`src/rtl/axi_read_slv_sram.sv`:
```
// AXI4 read-channel responder in front of a 1-cycle-latency synchronous SRAM.
// AR requests are queued in order; each burst is walked one beat at a time,
// with every beat costing one SRAM read followed by one R handshake.
module axi_read_slv_sram #(
    parameter int unsigned ARID_WIDTH   = 4,
    parameter int unsigned ARADDR_WIDTH = 10,
    parameter int unsigned RDATA_WIDTH  = 64,
    parameter int unsigned MEM_AW       = 7,
    parameter int unsigned AR_DEPTH     = 4
) (
    input  logic                    clk,
    input  logic                    rst_n,
    input  logic [ARID_WIDTH-1:0]   ARID,
    input  logic [ARADDR_WIDTH-1:0] ARADDR,
    input  logic [7:0]              ARLEN,
    input  logic [2:0]              ARSIZE,
    input  logic [1:0]              ARBURST,
    input  logic [3:0]              ARREGION,
    input  logic                    ARVALID,
    output logic                    ARREADY,
    output logic [ARID_WIDTH-1:0]   RID,
    output logic [RDATA_WIDTH-1:0]  RDATA,
    output logic [1:0]              RRESP,
    output logic                    RLAST,
    output logic                    RVALID,
    input  logic                    RREADY,
    output logic                    mem_rd_en,
    output logic [MEM_AW-1:0]       mem_rd_addr,
    input  logic [RDATA_WIDTH-1:0]  mem_rd_data
);
    localparam int unsigned BPW      = RDATA_WIDTH / 8;
    localparam int unsigned BPW_LOG2 = $clog2(BPW);
    localparam int unsigned PTR_W    = $clog2(AR_DEPTH);
    localparam int unsigned CNT_W    = PTR_W + 1;

    typedef enum logic [1:0] {StIdle, StWait, StResp} state_e;

    // Region is not decoded by this responder.
    logic unused_region;
    assign unused_region = ^ARREGION;

    // ---------------- AR queue ----------------
    logic [ARID_WIDTH-1:0]   q_id    [AR_DEPTH];
    logic [ARADDR_WIDTH-1:0] q_addr  [AR_DEPTH];
    logic [7:0]              q_len   [AR_DEPTH];
    logic [2:0]              q_size  [AR_DEPTH];
    logic [1:0]              q_burst [AR_DEPTH];

    logic [PTR_W-1:0] wr_ptr_q, rd_ptr_q;
    logic [CNT_W-1:0] count_q;
    logic             ar_en_q;  // holds ARREADY low through reset
    logic             full, empty, push, pop;

    assign full    = (count_q == CNT_W'(AR_DEPTH));
    assign empty   = (count_q == '0);
    assign ARREADY = ar_en_q & ~full;
    assign push    = ARVALID & ARREADY;

    // Queue pointers and occupancy; push and pop together leave count unchanged.
    always_ff @(posedge clk) begin
        if (!rst_n) begin
            wr_ptr_q <= '0;
            rd_ptr_q <= '0;
            count_q  <= '0;
            ar_en_q  <= 1'b0;
        end else begin
            ar_en_q <= 1'b1;
            if (push) wr_ptr_q <= wr_ptr_q + PTR_W'(1);
            if (pop)  rd_ptr_q <= rd_ptr_q + PTR_W'(1);
            if (push && !pop)      count_q <= count_q + CNT_W'(1);
            else if (pop && !push) count_q <= count_q - CNT_W'(1);
        end
    end

    // Queue storage; contents are don't-care while the entry is free.
    always_ff @(posedge clk) begin
        if (push) begin
            q_id[wr_ptr_q]    <= ARID;
            q_addr[wr_ptr_q]  <= ARADDR;
            q_len[wr_ptr_q]   <= ARLEN;
            q_size[wr_ptr_q]  <= ARSIZE;
            q_burst[wr_ptr_q] <= ARBURST;
        end
    end

    logic [ARADDR_WIDTH-1:0] head_addr;
    logic [7:0]              head_len;
    logic [2:0]              head_size;
    logic [1:0]              head_burst;
    logic                    head_err;
    logic [ARADDR_WIDTH-1:0] head_align_mask;

    assign head_addr       = q_addr[rd_ptr_q];
    assign head_len        = q_len[rd_ptr_q];
    assign head_size       = q_size[rd_ptr_q];
    assign head_burst      = q_burst[rd_ptr_q];
    assign head_align_mask = (ARADDR_WIDTH'(1) << head_size) - ARADDR_WIDTH'(1);

    // Whole-burst SLVERR decision for the request at the queue head.
    always_comb begin
        head_err = 1'b0;
        if (head_burst == 2'b11)                      head_err = 1'b1;
        if (head_size > 3'(BPW_LOG2))                 head_err = 1'b1;
        if ((head_addr & head_align_mask) != '0)      head_err = 1'b1;
        if (head_burst == 2'b10 &&
            !(head_len inside {8'd1, 8'd3, 8'd7, 8'd15})) head_err = 1'b1;
    end

    // ---------------- burst walker ----------------
    state_e                  state_q, state_d;
    logic [ARID_WIDTH-1:0]   id_q, id_d;
    logic [ARADDR_WIDTH-1:0] addr_q, addr_d;
    logic [7:0]              len_q, len_d, cnt_q, cnt_d;
    logic [2:0]              size_q, size_d;
    logic [1:0]              burst_q, burst_d;
    logic                    err_q, err_d;
    logic [RDATA_WIDTH-1:0]  rdata_q, rdata_d;

    logic [ARADDR_WIDTH-1:0] step, incr_addr, wrap_mask, next_addr;
    logic                    last_beat, rd_en;
    logic [MEM_AW-1:0]       rd_word;

    assign step      = ARADDR_WIDTH'(1) << size_q;
    assign incr_addr = addr_q + step;
    assign wrap_mask = ((ARADDR_WIDTH'(len_q) + ARADDR_WIDTH'(1)) << size_q) - ARADDR_WIDTH'(1);
    assign last_beat = (cnt_q == len_q);

    // Address of the following beat for the current burst type.
    always_comb begin
        unique case (burst_q)
            2'b00:   next_addr = addr_q;
            2'b10:   next_addr = (addr_q & ~wrap_mask) | (incr_addr & wrap_mask);
            default: next_addr = incr_addr;
        endcase
    end

    // Next-state, burst context and SRAM read strobe.
    always_comb begin
        state_d = state_q;
        id_d    = id_q;
        addr_d  = addr_q;
        len_d   = len_q;
        size_d  = size_q;
        burst_d = burst_q;
        err_d   = err_q;
        cnt_d   = cnt_q;
        rdata_d = rdata_q;
        pop     = 1'b0;
        rd_en   = 1'b0;
        rd_word = head_addr[ARADDR_WIDTH-1:BPW_LOG2];
        unique case (state_q)
            StIdle: begin
                if (!empty) begin
                    pop     = 1'b1;
                    id_d    = q_id[rd_ptr_q];
                    addr_d  = head_addr;
                    len_d   = head_len;
                    size_d  = head_size;
                    burst_d = head_burst;
                    err_d   = head_err;
                    cnt_d   = '0;
                    rdata_d = '0;
                    if (head_err) begin
                        state_d = StResp;
                    end else begin
                        rd_en   = 1'b1;
                        state_d = StWait;
                    end
                end
            end
            StWait: begin
                rdata_d = mem_rd_data;
                state_d = StResp;
            end
            StResp: begin
                if (RREADY) begin
                    if (last_beat) begin
                        state_d = StIdle;
                    end else begin
                        cnt_d  = cnt_q + 8'd1;
                        addr_d = next_addr;
                        if (!err_q) begin
                            rd_en   = 1'b1;
                            rd_word = next_addr[ARADDR_WIDTH-1:BPW_LOG2];
                            state_d = StWait;
                        end
                    end
                end
            end
            default: state_d = StIdle;
        endcase
    end

    // Burst context and R-channel registers.
    always_ff @(posedge clk) begin
        if (!rst_n) begin
            state_q <= StIdle;
            id_q    <= '0;
            addr_q  <= '0;
            len_q   <= '0;
            size_q  <= '0;
            burst_q <= '0;
            err_q   <= 1'b0;
            cnt_q   <= '0;
            rdata_q <= '0;
        end else begin
            state_q <= state_d;
            id_q    <= id_d;
            addr_q  <= addr_d;
            len_q   <= len_d;
            size_q  <= size_d;
            burst_q <= burst_d;
            err_q   <= err_d;
            cnt_q   <= cnt_d;
            rdata_q <= rdata_d;
        end
    end

    assign mem_rd_en   = rd_en & rst_n;
    assign mem_rd_addr = rd_word;
    assign RVALID      = (state_q == StResp);
    assign RLAST       = RVALID & last_beat;
    assign RRESP       = (RVALID && err_q) ? 2'b10 : 2'b00;
    assign RID         = id_q;
    assign RDATA       = rdata_q;

endmodule

```
`config.mk`:
```
export PLATFORM = ihp-sg13g2
export DESIGN_NAME = axi_read_slv_sram
export DESIGN_NICKNAME = d
export VERILOG_FILES = /design/src/rtl/axi_read_slv_sram.sv
export SDC_FILE = /design/constraint.sdc
export NUM_CORES = 1
export LEC_CHECK = 0
export ABC_AREA = 0
export BUFFER_PORTS_ARGS = -buffer_cell sg13g2_buf_2
export CORE_MARGIN = 22
export CORE_UTILIZATION = 55
export CTS_CLUSTER_SIZE = 8
export DETAILED_ROUTE_END_ITERATION = 16
export PLACE_DENSITY = 0.82
export SLEW_MARGIN = 20
export SYNTH_ARGS = -nofsm -noshare
export SYNTH_HDL_FRONTEND = slang
export SYNTH_SLANG_ARGS = --single-unit
```
`constraint.sdc`:
```
create_clock -name clk -period 3.13 [get_ports clk]
set_input_delay 0.1565 -clock clk [delete_from_list [all_inputs] [get_ports clk]]
set_output_delay 0.1565 -clock clk [all_outputs]
set_load 0.005 [all_outputs]
```
==> results of run 1 <==
==> sequential cells by signal, summed over array words and instances (netlist names), named ones only <==
register,flops
burst_q,2
q_id,16
RID,4
state_q,2
ar_en_q,1
q_size,12
wr_ptr_q,2
cnt_q,8
q_burst,8
q_addr,40
q_len,32
addr_q,10
size_q,3
rd_ptr_q,2
len_q,8
RDATA,64
count_q,3
err_q,1
==> Yosys cell counts, drive strengths merged (12+ instances only) <==
cell type and instances:
o21ai 44, mux2 115, dfrbpq 220, nand2 75
nor2 108, xor2 16, inv 20, nor2b 13
nand3 23, mux4 27, or2 14, xnor2 16
a21oi 52, a22oi 71, nand2b 12, buf 94
nor3 13, nand4 24
==> how the worst min path moves through the flow <==
stage,cells after the start,end,start
final,3,RDATA[7],mem_rd_data[7]
after global placement,1,ar_en_q,rst_n
after CTS,3,RDATA[3],mem_rd_data[3]
after global routing,3,RDATA[7],mem_rd_data[7]
after floorplan,0,ar_en_q,rst_n
after detailed placement,1,ar_en_q,rst_n
==> per-layer routing <==
metal / part of all wire [%] / vias up / GRT usage, %
Metal2: 55 / 3805 / 23.91
Metal3: 42 / 204 / 13.69
Metal5: 0 / - / 0
Metal1: - / 4434 / -
Metal4: 3.7 / 0 / 0.5922
==> cell type report <==
cell class              count  share of cell area, %
clock buffers              33                  5.703
clock inverters             1                0.04473
inverters                  20                 0.4473
multi-input cells         675                  33.63
flip-flops and latches    220                  44.28
tie cells                 221                  6.590
repair buffers            267                  9.303
==> cell families after synthesis <==
group / synth area share (%)
buffers and inverters: 5.074
and+or+nand+nor: 13.27
DFF: 53.91
other: 0.07261
xor gates and xnor gates: 2.324
AOI/OAI and AO/OA: 9.762
muxes: 15.58
==> worst min-delay path: cells and delay by family <==
family	cells	cell delay, ns
AOI/OAI and AO/OA	1	0.07
buffers and inverters	1	0.06
and+or+nand+nor	1	0.04
==> power by group <==
| group | switching [mW] | internal [mW] |
|---|---|---|
| Clock | 0.779 | 1.41 |
| Combinational | 1.55 | 1.30 |
| Sequential | 0.342 | 4.82 |
==> flow_metrics.py, run 1 <==
metrics = {
    "status": {
        "run_status": "finished clean",
    },
    "setup_path": {
        "cp.arrival_ns": 2.42,
        "path_cells": "buf_1 > buf_1 > buf_1 > nor2b_1 > o21ai_1 > nand4_1 > a221oi_1 > nor4_2 > a21oi_2 > a221oi_1 > xnor2_1 > o21ai_1 > buf_2",
        "crit_path_end_kind": "primary output",
        "critPathSlowestCell": "nor4_2",
        "critical_path_class": "reg2out",
        "crit_cells": 13,
        "crit_path_start": "size_q[0]",
        "cp-endpoint": "mem_rd_addr[4]",
        "ff2ff_path_depth": 12,
        "rr_startpoint": "size_q[0]",
        "cp_top_family": "compound AO/OA/AOI/OAI gates",
        "start_kind": "flip-flop",
        "max_stage_delay_ns": 0.29,
        "ff2ff_setup_slack_ns": 0.93,
        "cp_num_buf_inv": 4,
        "regToRegEndpoint": "addr_q[7]",
        "cpMostUsedCell": "buf_1",
        "cp_max_fo": 7,
        "worstPathRequired_ns": 2.97,
    },
    "yosys": {
        "synthCells": 1012,
        "yosysSeqAreaShare_pct": 53.91,
        "synth.cell_area_mm2": 0.01999,
        "netlist_top_cells_area": "dfrbpq_1 54%, mux2_1 10%, mux4_1 5.1%, nor2_1 3.9%, a22oi_1 3.9%",
        "synth.avg_cell_area_um2": 19.76,
        "netlist.area_leader.share_pct": 53.91,
        "ys_types": 40,
        "ys_ff_latch": 220,
        "yosysTopAreaCell": "dfrbpq_1",
        "yosysWarnings": 1,
        "synth_flop_cell": "dfrbpq_1",
    },
    "pwr": {
        "leakagePower_nw": 891.2,
        "power_density_mw_per_mm2": 419.6,
        "fin_total_pwr_mw": 10.21,
        "ir_drop_mv": 7.787,
    },
    "cts": {
        "cts_buffers": 33,
        "cts_tree": "built",
        "cts_setup_buffers": 0,
        "hold_buffers": 1,
        "insertion_delay_ns": 0.31,
        "ctsResizeCount": 0,
        "clkSinkCount": 220,
        "cts_buffer_depth": 3,
        "h-tree-depth": 2,
        "clkTransAtPathRegs_ns": 0.03,
        "cts_root_buf": "buf_8",
    },
    "routing": {
        "antenna_left": 0,
        "vias_per_cell": 5.875,
        "first_iter_violations": 419,
        "finalWirelength_mm": 38.97,
        "drc": 0,
        "firstDrtPassIters": 5,
        "metal4WireLength_mm": 1.445,
        "metal3_length_mm": 16.19,
        "vias": 8443,
        "routedWlPerCell_um": 27.12,
        "drt-metal2-wl_mm": 21.33,
    },
    "layout": {
        "fin_nets": 1537,
        "layout-drive-gt1-share_pct": 15.10,
        "fin_area_mm2": 0.02434,
        "area_growth_pct": 21.74,
        "seq_area_mm2": 0.01078,
        "fillCellCount": 1628,
        "multiInputGateArea_mm2": 0.008187,
        "post-route-util_pct": 67.58,
        "mostFrequentLayoutCells": "220 x dfrbpq_1, 220 x tiehi, 175 x buf_2, 115 x mux2_1, 107 x nor2_1",
        "num_antenna_cells": 0,
        "instances_no_fill": 1437,
    },
    "sta": {
        "maxSlewViolCount": 0,
        "skew_ns": 0.01617,
        "setup_slack_ns": 0.5486,
        "fanout_violations": 0,
        "finalCritPeriodShare_pct": 82.47,
        "fmax_ghz": 0.3874,
        "fin_setup_tns_ns": 0,
        "whs_ns": 0.05424,
        "min_period_ns": 2.581,
        "relSlewSlack_pct": 74.66,
        "rsz0062_at_grt": "no",
        "hold_violations": 0,
        "worst_pin_slew_ns": 0.6353,
        "setup_violations": 0,
    },
    "floorplan": {
        "die_h_um": 234.7,
        "die_width_um": 234.7,
        "io_pins": 180,
        "die_area_mm2": 0.05507,
        "nWellTaps": 0,
        "initial_utilization_pct": 55.51,
        "core_mm2": 0.03602,
        "row_count": 50,
    },
    "global_route": {
        "grt_pass1_vias": 8742,
        "antenna_found_initial": 0,
        "grt_overflow": 0,
        "grt_pass1_wl_mm": 60.22,
        "grt_use_total_pct": 9.242,
        "grt_max_degree": 9,
    },
    "run": {
        "max_cap_viol_count": 0,
    },
    "placed_design": {
        "place_ws_ns": 0.8904,
        "portBuffers": 174,
        "hpwl_mm": 31.00,
        "placed_cell_area_mm2": 0.02292,
        "gp_congestion": 0.5716,
        "dp.cells": 1402,
    },
    "hold_path": {
        "hold_path.class": "in2reg",
    },
}
Power figures use the tool's default switching activity.
==> inputs of run 2 (changes only) <==
--- a/config.mk
+++ b/config.mk
@@ -5,10 +5,10 @@
 export SDC_FILE = /design/constraint.sdc
 export NUM_CORES = 1
 export LEC_CHECK = 0
-export ABC_AREA = 0
+export ABC_AREA = 1
 export BUFFER_PORTS_ARGS = -buffer_cell sg13g2_buf_2
 export CORE_MARGIN = 22
-export CORE_UTILIZATION = 55
+export CORE_UTILIZATION = 52
 export CTS_CLUSTER_SIZE = 8
 export DETAILED_ROUTE_END_ITERATION = 16
 export PLACE_DENSITY = 0.82
==> constraint.sdc (replaced) <==
create_clock -name clk -period 2.2 [get_ports clk]
set_input_delay 0.11 -clock clk [delete_from_list [all_inputs] [get_ports clk]]
set_output_delay 0.11 -clock clk [all_outputs]
set_load 0.005 [all_outputs]
==> run 2 against run 1 <==
Compared with the run above:
- the run now ends with negative setup slack unresolved
- clock power grew 43%
- sequential power grew 42%
- area after synthesis down 0.94%
- worst setup slack worse by 0.58 ns
- global-route usage up 0.90 points
- synthesized cell count grew 27%
- routed wire length increased by 18%
- non-clock buffer count up 102
- final area rose by 5.8%
- final cell count grew 27%
- largest cell class unchanged
==> flow_metrics.py, run 2 <==
metrics = {
    "setup_path": {
        "crit_path_start": "len_q[0]",
        "crit_cells": 18,
        "start_kind": "flip-flop",
        "cpMostUsedCell": "nand3_1",
        "crit_path_end_kind": "primary output",
        "cp_top_family": "simple AND/OR/NAND/NOR gates",
        "ff2ff_path_depth": 14,
        "path_cells": "nand2_2 > nor3_2 > nand3_1 > nand2_1 > nand2_2 > nand3_1 > nand3_1 > nand2_2 > nand2_2 > nor2b_2 > nand3_1 > nand2b_2 > nand2_1 > nand2_1 > nand3_1 > and3_1 > a21oi_2 > buf_2",
        "cp-endpoint": "mem_rd_addr[6]",
        "cp.arrival_ns": 2.12,
        "critical_path_class": "reg2out",
        "worstPathRequired_ns": 2.09,
        "critPathSlowestCell": "dfrbpq_2",
        "cp_max_fo": 4,
        "regToRegEndpoint": "len_q[7]",
        "cp_num_buf_inv": 1,
        "rr_startpoint": "len_q[0]",
        "ff2ff_setup_slack_ns": 0.24,
        "max_stage_delay_ns": 0.20,
    },
    "routing": {
        "firstDrtPassIters": 4,
        "vias": 10709,
        "finalWirelength_mm": 46.18,
        "drc": 0,
        "first_iter_violations": 943,
        "routedWlPerCell_um": 25.29,
        "metal4WireLength_mm": 2.802,
        "antenna_left": 0,
        "vias_per_cell": 5.865,
        "metal3_length_mm": 17.86,
        "drt-metal2-wl_mm": 25.49,
    },
    "layout": {
        "seq_area_mm2": 0.01079,
        "mostFrequentLayoutCells": "220 x tiehi, 213 x dfrbpq_1, 207 x nand2_1, 185 x buf_2, 149 x o21ai_1",
        "largest_reg_flops": 64,
        "final_common_cell": "tiehi",
        "post-route-util_pct": 68.52,
        "num_antenna_cells": 0,
        "area_growth_pct": 29.98,
        "fin_nets": 1926,
        "layout-drive-gt1-share_pct": 16.10,
        "fillCellCount": 1720,
        "multiInputGateArea_mm2": 0.007936,
    },
    "pwr": {
        "ir_drop_mv": 36.24,
        "power_density_mw_per_mm2": 600.9,
        "leakagePower_nw": 915.6,
    },
    "placed_design": {
        "portBuffers": 174,
        "gp_congestion": 0.6367,
        "hpwl_mm": 33.54,
        "place_ws_ns": 0.1897,
    },
    "hold_path": {
        "hold_path.class": "in2reg",
        "hold_depth": 3,
    },
    "sta": {
        "fanout_violations": 0,
        "rsz0062_at_grt": "yes",
        "finalCritPeriodShare_pct": 101.2,
        "maxSlewViolCount": 0,
        "setup_slack_ns": -0.02684,
        "hold_violations": 0,
        "skew_ns": 0.01051,
        "fmax_ghz": 0.4491,
        "relSlewSlack_pct": 84.56,
        "min_period_ns": 2.227,
        "setup_violations": 2,
        "worst_pin_slew_ns": 0.3872,
    },
    "cts": {
        "cts_tree": "built",
        "insertion_delay_ns": 0.30,
        "h-tree-depth": 2,
        "cts_root_buf": "buf_8",
        "cts_buffers": 33,
        "cts_buffer_depth": 3,
        "clkTransAtPathRegs_ns": 0.03,
        "clkSinkCount": 220,
    },
    "global_route": {
        "grt_pass1_wl_mm": 69.49,
        "grt_max_degree": 9,
        "grt_pass1_vias": 10284,
        "grt_overflow": 0,
        "grt_use_total_pct": 10.14,
        "antenna_found_initial": 0,
    },
    "yosys": {
        "synth_flop_cell": "dfrbpq_1",
        "yosysMostFrequentCell": "nand2_1",
        "synthCells": 1283,
        "netlist_top_cells_count": "222 x nand2_1, 220 x dfrbpq_1, 149 x o21ai_1",
        "netlist.area_leader.share_pct": 54.43,
        "synth.cell_area_mm2": 0.01980,
        "yosysWarnings": 1,
        "synth.avg_cell_area_um2": 15.44,
        "netlist_top_cells_area": "dfrbpq_1 54%, nand2_1 8.1%, o21ai_1 6.8%, a21oi_1 5.4%, nor2_1 5.3%",
        "yosysTopAreaCell": "dfrbpq_1",
        "ys_types": 34,
        "ys_ff_latch": 220,
        "yosysSeqAreaShare_pct": 54.43,
    },
    "floorplan": {
        "initial_utilization_pct": 52.71,
        "core_mm2": 0.03757,
        "die_width_um": 239.2,
        "io_pins": 180,
        "row_count": 51,
        "die_area_mm2": 0.05720,
        "die_h_um": 239.2,
        "nWellTaps": 0,
    },
    "run": {
        "max_cap_viol_count": 0,
    },
    "status": {
        "violations": "negative setup slack",
        "run_status": "finished with violations",
    },
}
-- run 2: cell count changes after synthesis, moves of 38 or more --
| cell | change |
|---|---|
| nand2_1 | +149 |
| mux2_1 | -113 |
| o21ai_1 | +105 |
| inv_1 | +76 |
| a21oi_1 | +67 |
| nor2_1 | +38 |
-- run 2: kinds of logic (layout without fill, tap and decap cells) --
group                  Yosys count  in the layout  share of synthesized area (%)
other                            2            221                        0.07330
AO/OA/AOI/OAI                  365            365                          17.85
XOR/XNOR                        27             27                          1.979
AND/OR/NAND/NOR                488            488                          19.43
buffers and inverters          179            503                          6.057
multiplexers                     2              2                         0.1833
flip-flops                     220            220                          54.43
-- run 2: worst min path at each step --
stage | startpoint | endpoint | slack, ns
2_1_floorplan | rst_n | ar_en_q | 0.14
5_1_grt | mem_rd_data[61] | RDATA[61] | 0.002
6_report | mem_rd_data[20] | RDATA[20] | 0.03
3_5_place_dp | rst_n | ar_en_q | 0.26
3_3_place_gp | rst_n | ar_en_q | 0.26
4_1_cts | mem_rd_data[24] | RDATA[24] | 0.001
-- run 2: through the flow --
stage          power [mW]  setup TNS [ns]  cell area (um^2)  hold WS, ns  std cells
6_report            15.47        -0.04171             25740      0.02639       1826
5_1_grt             16.22         -0.6511             25740     0.002215       1826
4_1_cts             15.08               0             25260     0.001145       1784
3_5_place_dp        11.79               0             23080       0.2578       1700
3_3_place_gp        11.64               0             23080       0.2624       1700
2_1_floorplan       10.37               0             21390       0.1422       1502
-- run 2: worst min-delay path: stages --
cell     delay [ns]
buf_2          0.06
a22oi_1        0.08
nor2_1         0.05
-- run 2: power by group --
| part | switching, mW | total, mW | internal, mW |
|---|---|---|---|
| Sequential | 0.455 | 7.33 | 6.88 |
| Clock | 1.13 | 3.14 | 2.01 |
| Combinational | 3.15 | 5.00 | 1.84 |
| Total | 4.74 | 15.5 | 10.7 |
-- run 2: layer usage --
layer	GRT usage, %	up-vias	share of wire, %
Metal4	0.6229	6	6.1
Metal1	-	5335	-
Metal5	0	-	0.037
Metal3	14.25	419	39
Metal2	27.22	4949	55
-- run 2: what timing repair did --
action                                  4_1_cts  5_1_grt
pin swaps                                     4       31
endpoints found under the hold margin        39        3
resized for setup                            18       33
setup buffers                                11       42
endpoints found under the setup margin        4        8
hold buffers                                 39        3
-- run 2: final cells by class --
cell class	instances	share of cell area, %
repair buffers	369	13.38
flip-flops and latches	220	41.92
clock buffers	33	5.392
multi-input cells	882	30.83
tie cells	221	6.231
inverters	100	2.206
clock inverters	1	0.04229
==> inputs of run 3 (changes only) <==
--- a/config.mk
+++ b/config.mk
@@ -8,10 +8,11 @@
 export ABC_AREA = 1
 export BUFFER_PORTS_ARGS = -buffer_cell sg13g2_buf_2
 export CORE_MARGIN = 22
-export CORE_UTILIZATION = 52
+export CORE_UTILIZATION = 40
 export CTS_CLUSTER_SIZE = 8
 export DETAILED_ROUTE_END_ITERATION = 16
-export PLACE_DENSITY = 0.82
+export GPL_TIMING_DRIVEN = 0
+export PLACE_DENSITY = 0.66
 export SLEW_MARGIN = 20
 export SYNTH_ARGS = -nofsm -noshare
 export SYNTH_HDL_FRONTEND = slang
==> run 3 against run 2 <==
Compared with the run above:
- total power is 7.5% higher
- sequential cell count is the same
- fmax fell by 4.0%
- worst setup slack worse by 0.092 ns
- clock skew up 0.0012 ns
- core utilization down 12 points
- the run still ends with negative setup slack unresolved
- final area is 6.1% higher
==> flow_metrics.py, run 3 (synthesized netlist as in run 2, its figures left out) <==
metrics = {
    "routing": {
        "metal3_length_mm": 21.81,
        "vias_per_cell": 5.621,
        "routedWlPerCell_um": 26.72,
        "metal4WireLength_mm": 2.345,
        "finalWirelength_mm": 52.12,
        "firstDrtPassIters": 5,
        "antenna_left": 0,
        "vias": 10967,
        "drt-metal2-wl_mm": 27.95,
        "first_iter_violations": 539,
        "drc": 0,
    },
    "setup_path": {
        "cp_max_fo": 3,
        "path_cells": "buf_8 > buf_16 > nor2_2 > nand3_1 > buf_1 > o21ai_1 > nand2_2 > nand2_2 > nand3_1 > nand2_2 > nand2_2 > nand2_2 > nand2_2 > nand2_2 > xnor2_1 > nand2_2 > o21ai_1 > nand2_2 > and3_1 > a21oi_2 > buf_2",
        "cpMostUsedCell": "nand2_2",
        "critical_path_class": "reg2out",
        "cp.arrival_ns": 2.21,
        "worstPathRequired_ns": 2.09,
        "max_stage_delay_ns": 0.19,
        "critPathSlowestCell": "dfrbpq_2",
        "crit_path_end_kind": "primary output",
        "start_kind": "flip-flop",
    },
    "placed_design": {
        "portBuffers": 174,
        "gp_congestion": 0.5701,
        "hpwl_mm": 38.99,
    },
    "sta": {
        "fmax_ghz": 0.4313,
        "fin_setup_tns_ns": -0.3859,
        "relSlewSlack_pct": 85.52,
        "rsz0062_at_grt": "yes",
        "maxSlewViolCount": 0,
        "finalCritPeriodShare_pct": 105.4,
        "worst_pin_slew_ns": 0.3630,
        "setup_slack_ns": -0.1184,
        "min_period_ns": 2.318,
        "hold_violations": 0,
        "skew_ns": 0.01176,
        "fanout_violations": 0,
        "setup_violations": 4,
    },
    "cts": {
        "clkSinkCount": 220,
        "cts_root_buf": "buf_8",
        "h-tree-depth": 2,
        "clkTransAtPathRegs_ns": 0.03,
        "cts_buffers": 33,
        "insertion_delay_ns": 0.31,
        "cts_buffer_depth": 3,
        "cts_tree": "built",
    },
    "layout": {
        "final_common_cell": "tiehi",
        "area_growth_pct": 37.87,
        "post-route-util_pct": 56.04,
        "largest_reg_flops": 64,
        "mostFrequentLayoutCells": "220 x tiehi, 215 x dfrbpq_1, 207 x buf_2, 203 x nand2_1, 197 x buf_1",
        "fillCellCount": 2681,
        "fin_nets": 2051,
        "layout-drive-gt1-share_pct": 18.25,
        "num_antenna_cells": 0,
    },
    "global_route": {
        "grt_pass1_wl_mm": 78.54,
        "grt_use_total_pct": 9.357,
        "grt_pass1_vias": 11035,
        "grt_overflow": 0,
        "grt_max_degree": 9,
        "antenna_found_initial": 0,
    },
    "floorplan": {
        "core_mm2": 0.04872,
        "nWellTaps": 0,
        "io_pins": 180,
        "die_h_um": 266.5,
        "row_count": 58,
        "die_width_um": 266.5,
        "initial_utilization_pct": 40.65,
        "die_area_mm2": 0.07103,
    },
    "pwr": {
        "power_density_mw_per_mm2": 609.0,
        "ir_drop_mv": 23.04,
        "leakagePower_nw": 1511,
        "fin_total_pwr_mw": 16.63,
    },
    "status": {
        "run_status": "finished with violations",
        "violations": "negative setup slack",
    },
    "hold_path": {
        "hold_path.class": "in2reg",
    },
    "run": {
        "max_cap_viol_count": 0,
    },
}
[run 3: cell count changes in the layout (fill, tap and decap cells not counted), sizes merged]
cell,change
buf,+112
dlygate4sd3,+13
[run 3: area by class of cell]
class                   count  area, um^2  area share (%)
multi-input cells         882        7994           29.28
clock inverters             1       10.89         0.03987
plain buffers              78       733.0           2.685
repair buffers            416        4218           15.45
inverters                 100       569.7           2.087
tie cells                 221        1604           5.874
clock buffers              33        1388           5.083
flip-flops and latches    220       10790           39.50
[run 3: repair_timing]
action | 4_1_cts | 5_1_grt
cloned | 0 | 0
setup buffers | 91 | 41
setup endpoints to repair | 44 | 25
resized for setup | 69 | 77
endpoints found under the hold margin | 55 | 0
hold buffers | 55 | 0
pin swaps | 28 | 33
[run 3: path summary, 6_finish.rpt]
kind | from | endpoint | slack, ns | cells after the start
setup reg to reg | size_q[0] | addr_q[2] | 0.01 | 24
setup / recovery | size_q[0] | mem_rd_addr[5] | -0.12 | 21
hold / removal | mem_rd_data[2] | RDATA[2] | 0.02 | 3
hold reg to reg | q_len[1][2] | q_len[1][2] | 0.29 | 2
[run 3: worst max-delay path: cells and delay by family (launching register included)]
family / cells / cell delay [ns]
AO/OA/AOI/OAI: 3 / 0.28
AND/OR/NAND/NOR: 13 / 0.97
flip-flops: 1 / 0.19
XOR/XNOR: 1 / 0.11
buffers and inverters: 4 / 0.34
[run 3: power breakdown]
group / switching (mW) / internal (mW) / total, mW
Clock: 1.16 / 2.01 / 3.17
Combinational: 3.64 / 2.55 / 6.19
Sequential: 0.395 / 6.87 / 7.27
[run 3: layer usage]
| layer | GRT usage (%) | part of all wire (%) |
|---|---|---|
| Metal5 | 0 | 0.025 |
| Metal4 | 0.4402 | 4.5 |
| Metal3 | 14.11 | 42 |
| Metal2 | 23.99 | 54 |
[run 3: stage by stage]
stage / setup WS, ns / instance area (um^2) / hold slack (ns) / instances
2_1_floorplan: 0.5615 / 21390 / 0.1422 / 1502
5_1_grt: -0.2794 / 27300 / 0.001160 / 1951
3_5_place_dp: -0.3779 / 23550 / 0.2120 / 1755
6_report: -0.1184 / 27300 / 0.02330 / 1951
3_3_place_gp: 0.02232 / 22970 / 0.2093 / 1676
4_1_cts: -0.02260 / 26800 / 0.002090 / 1935
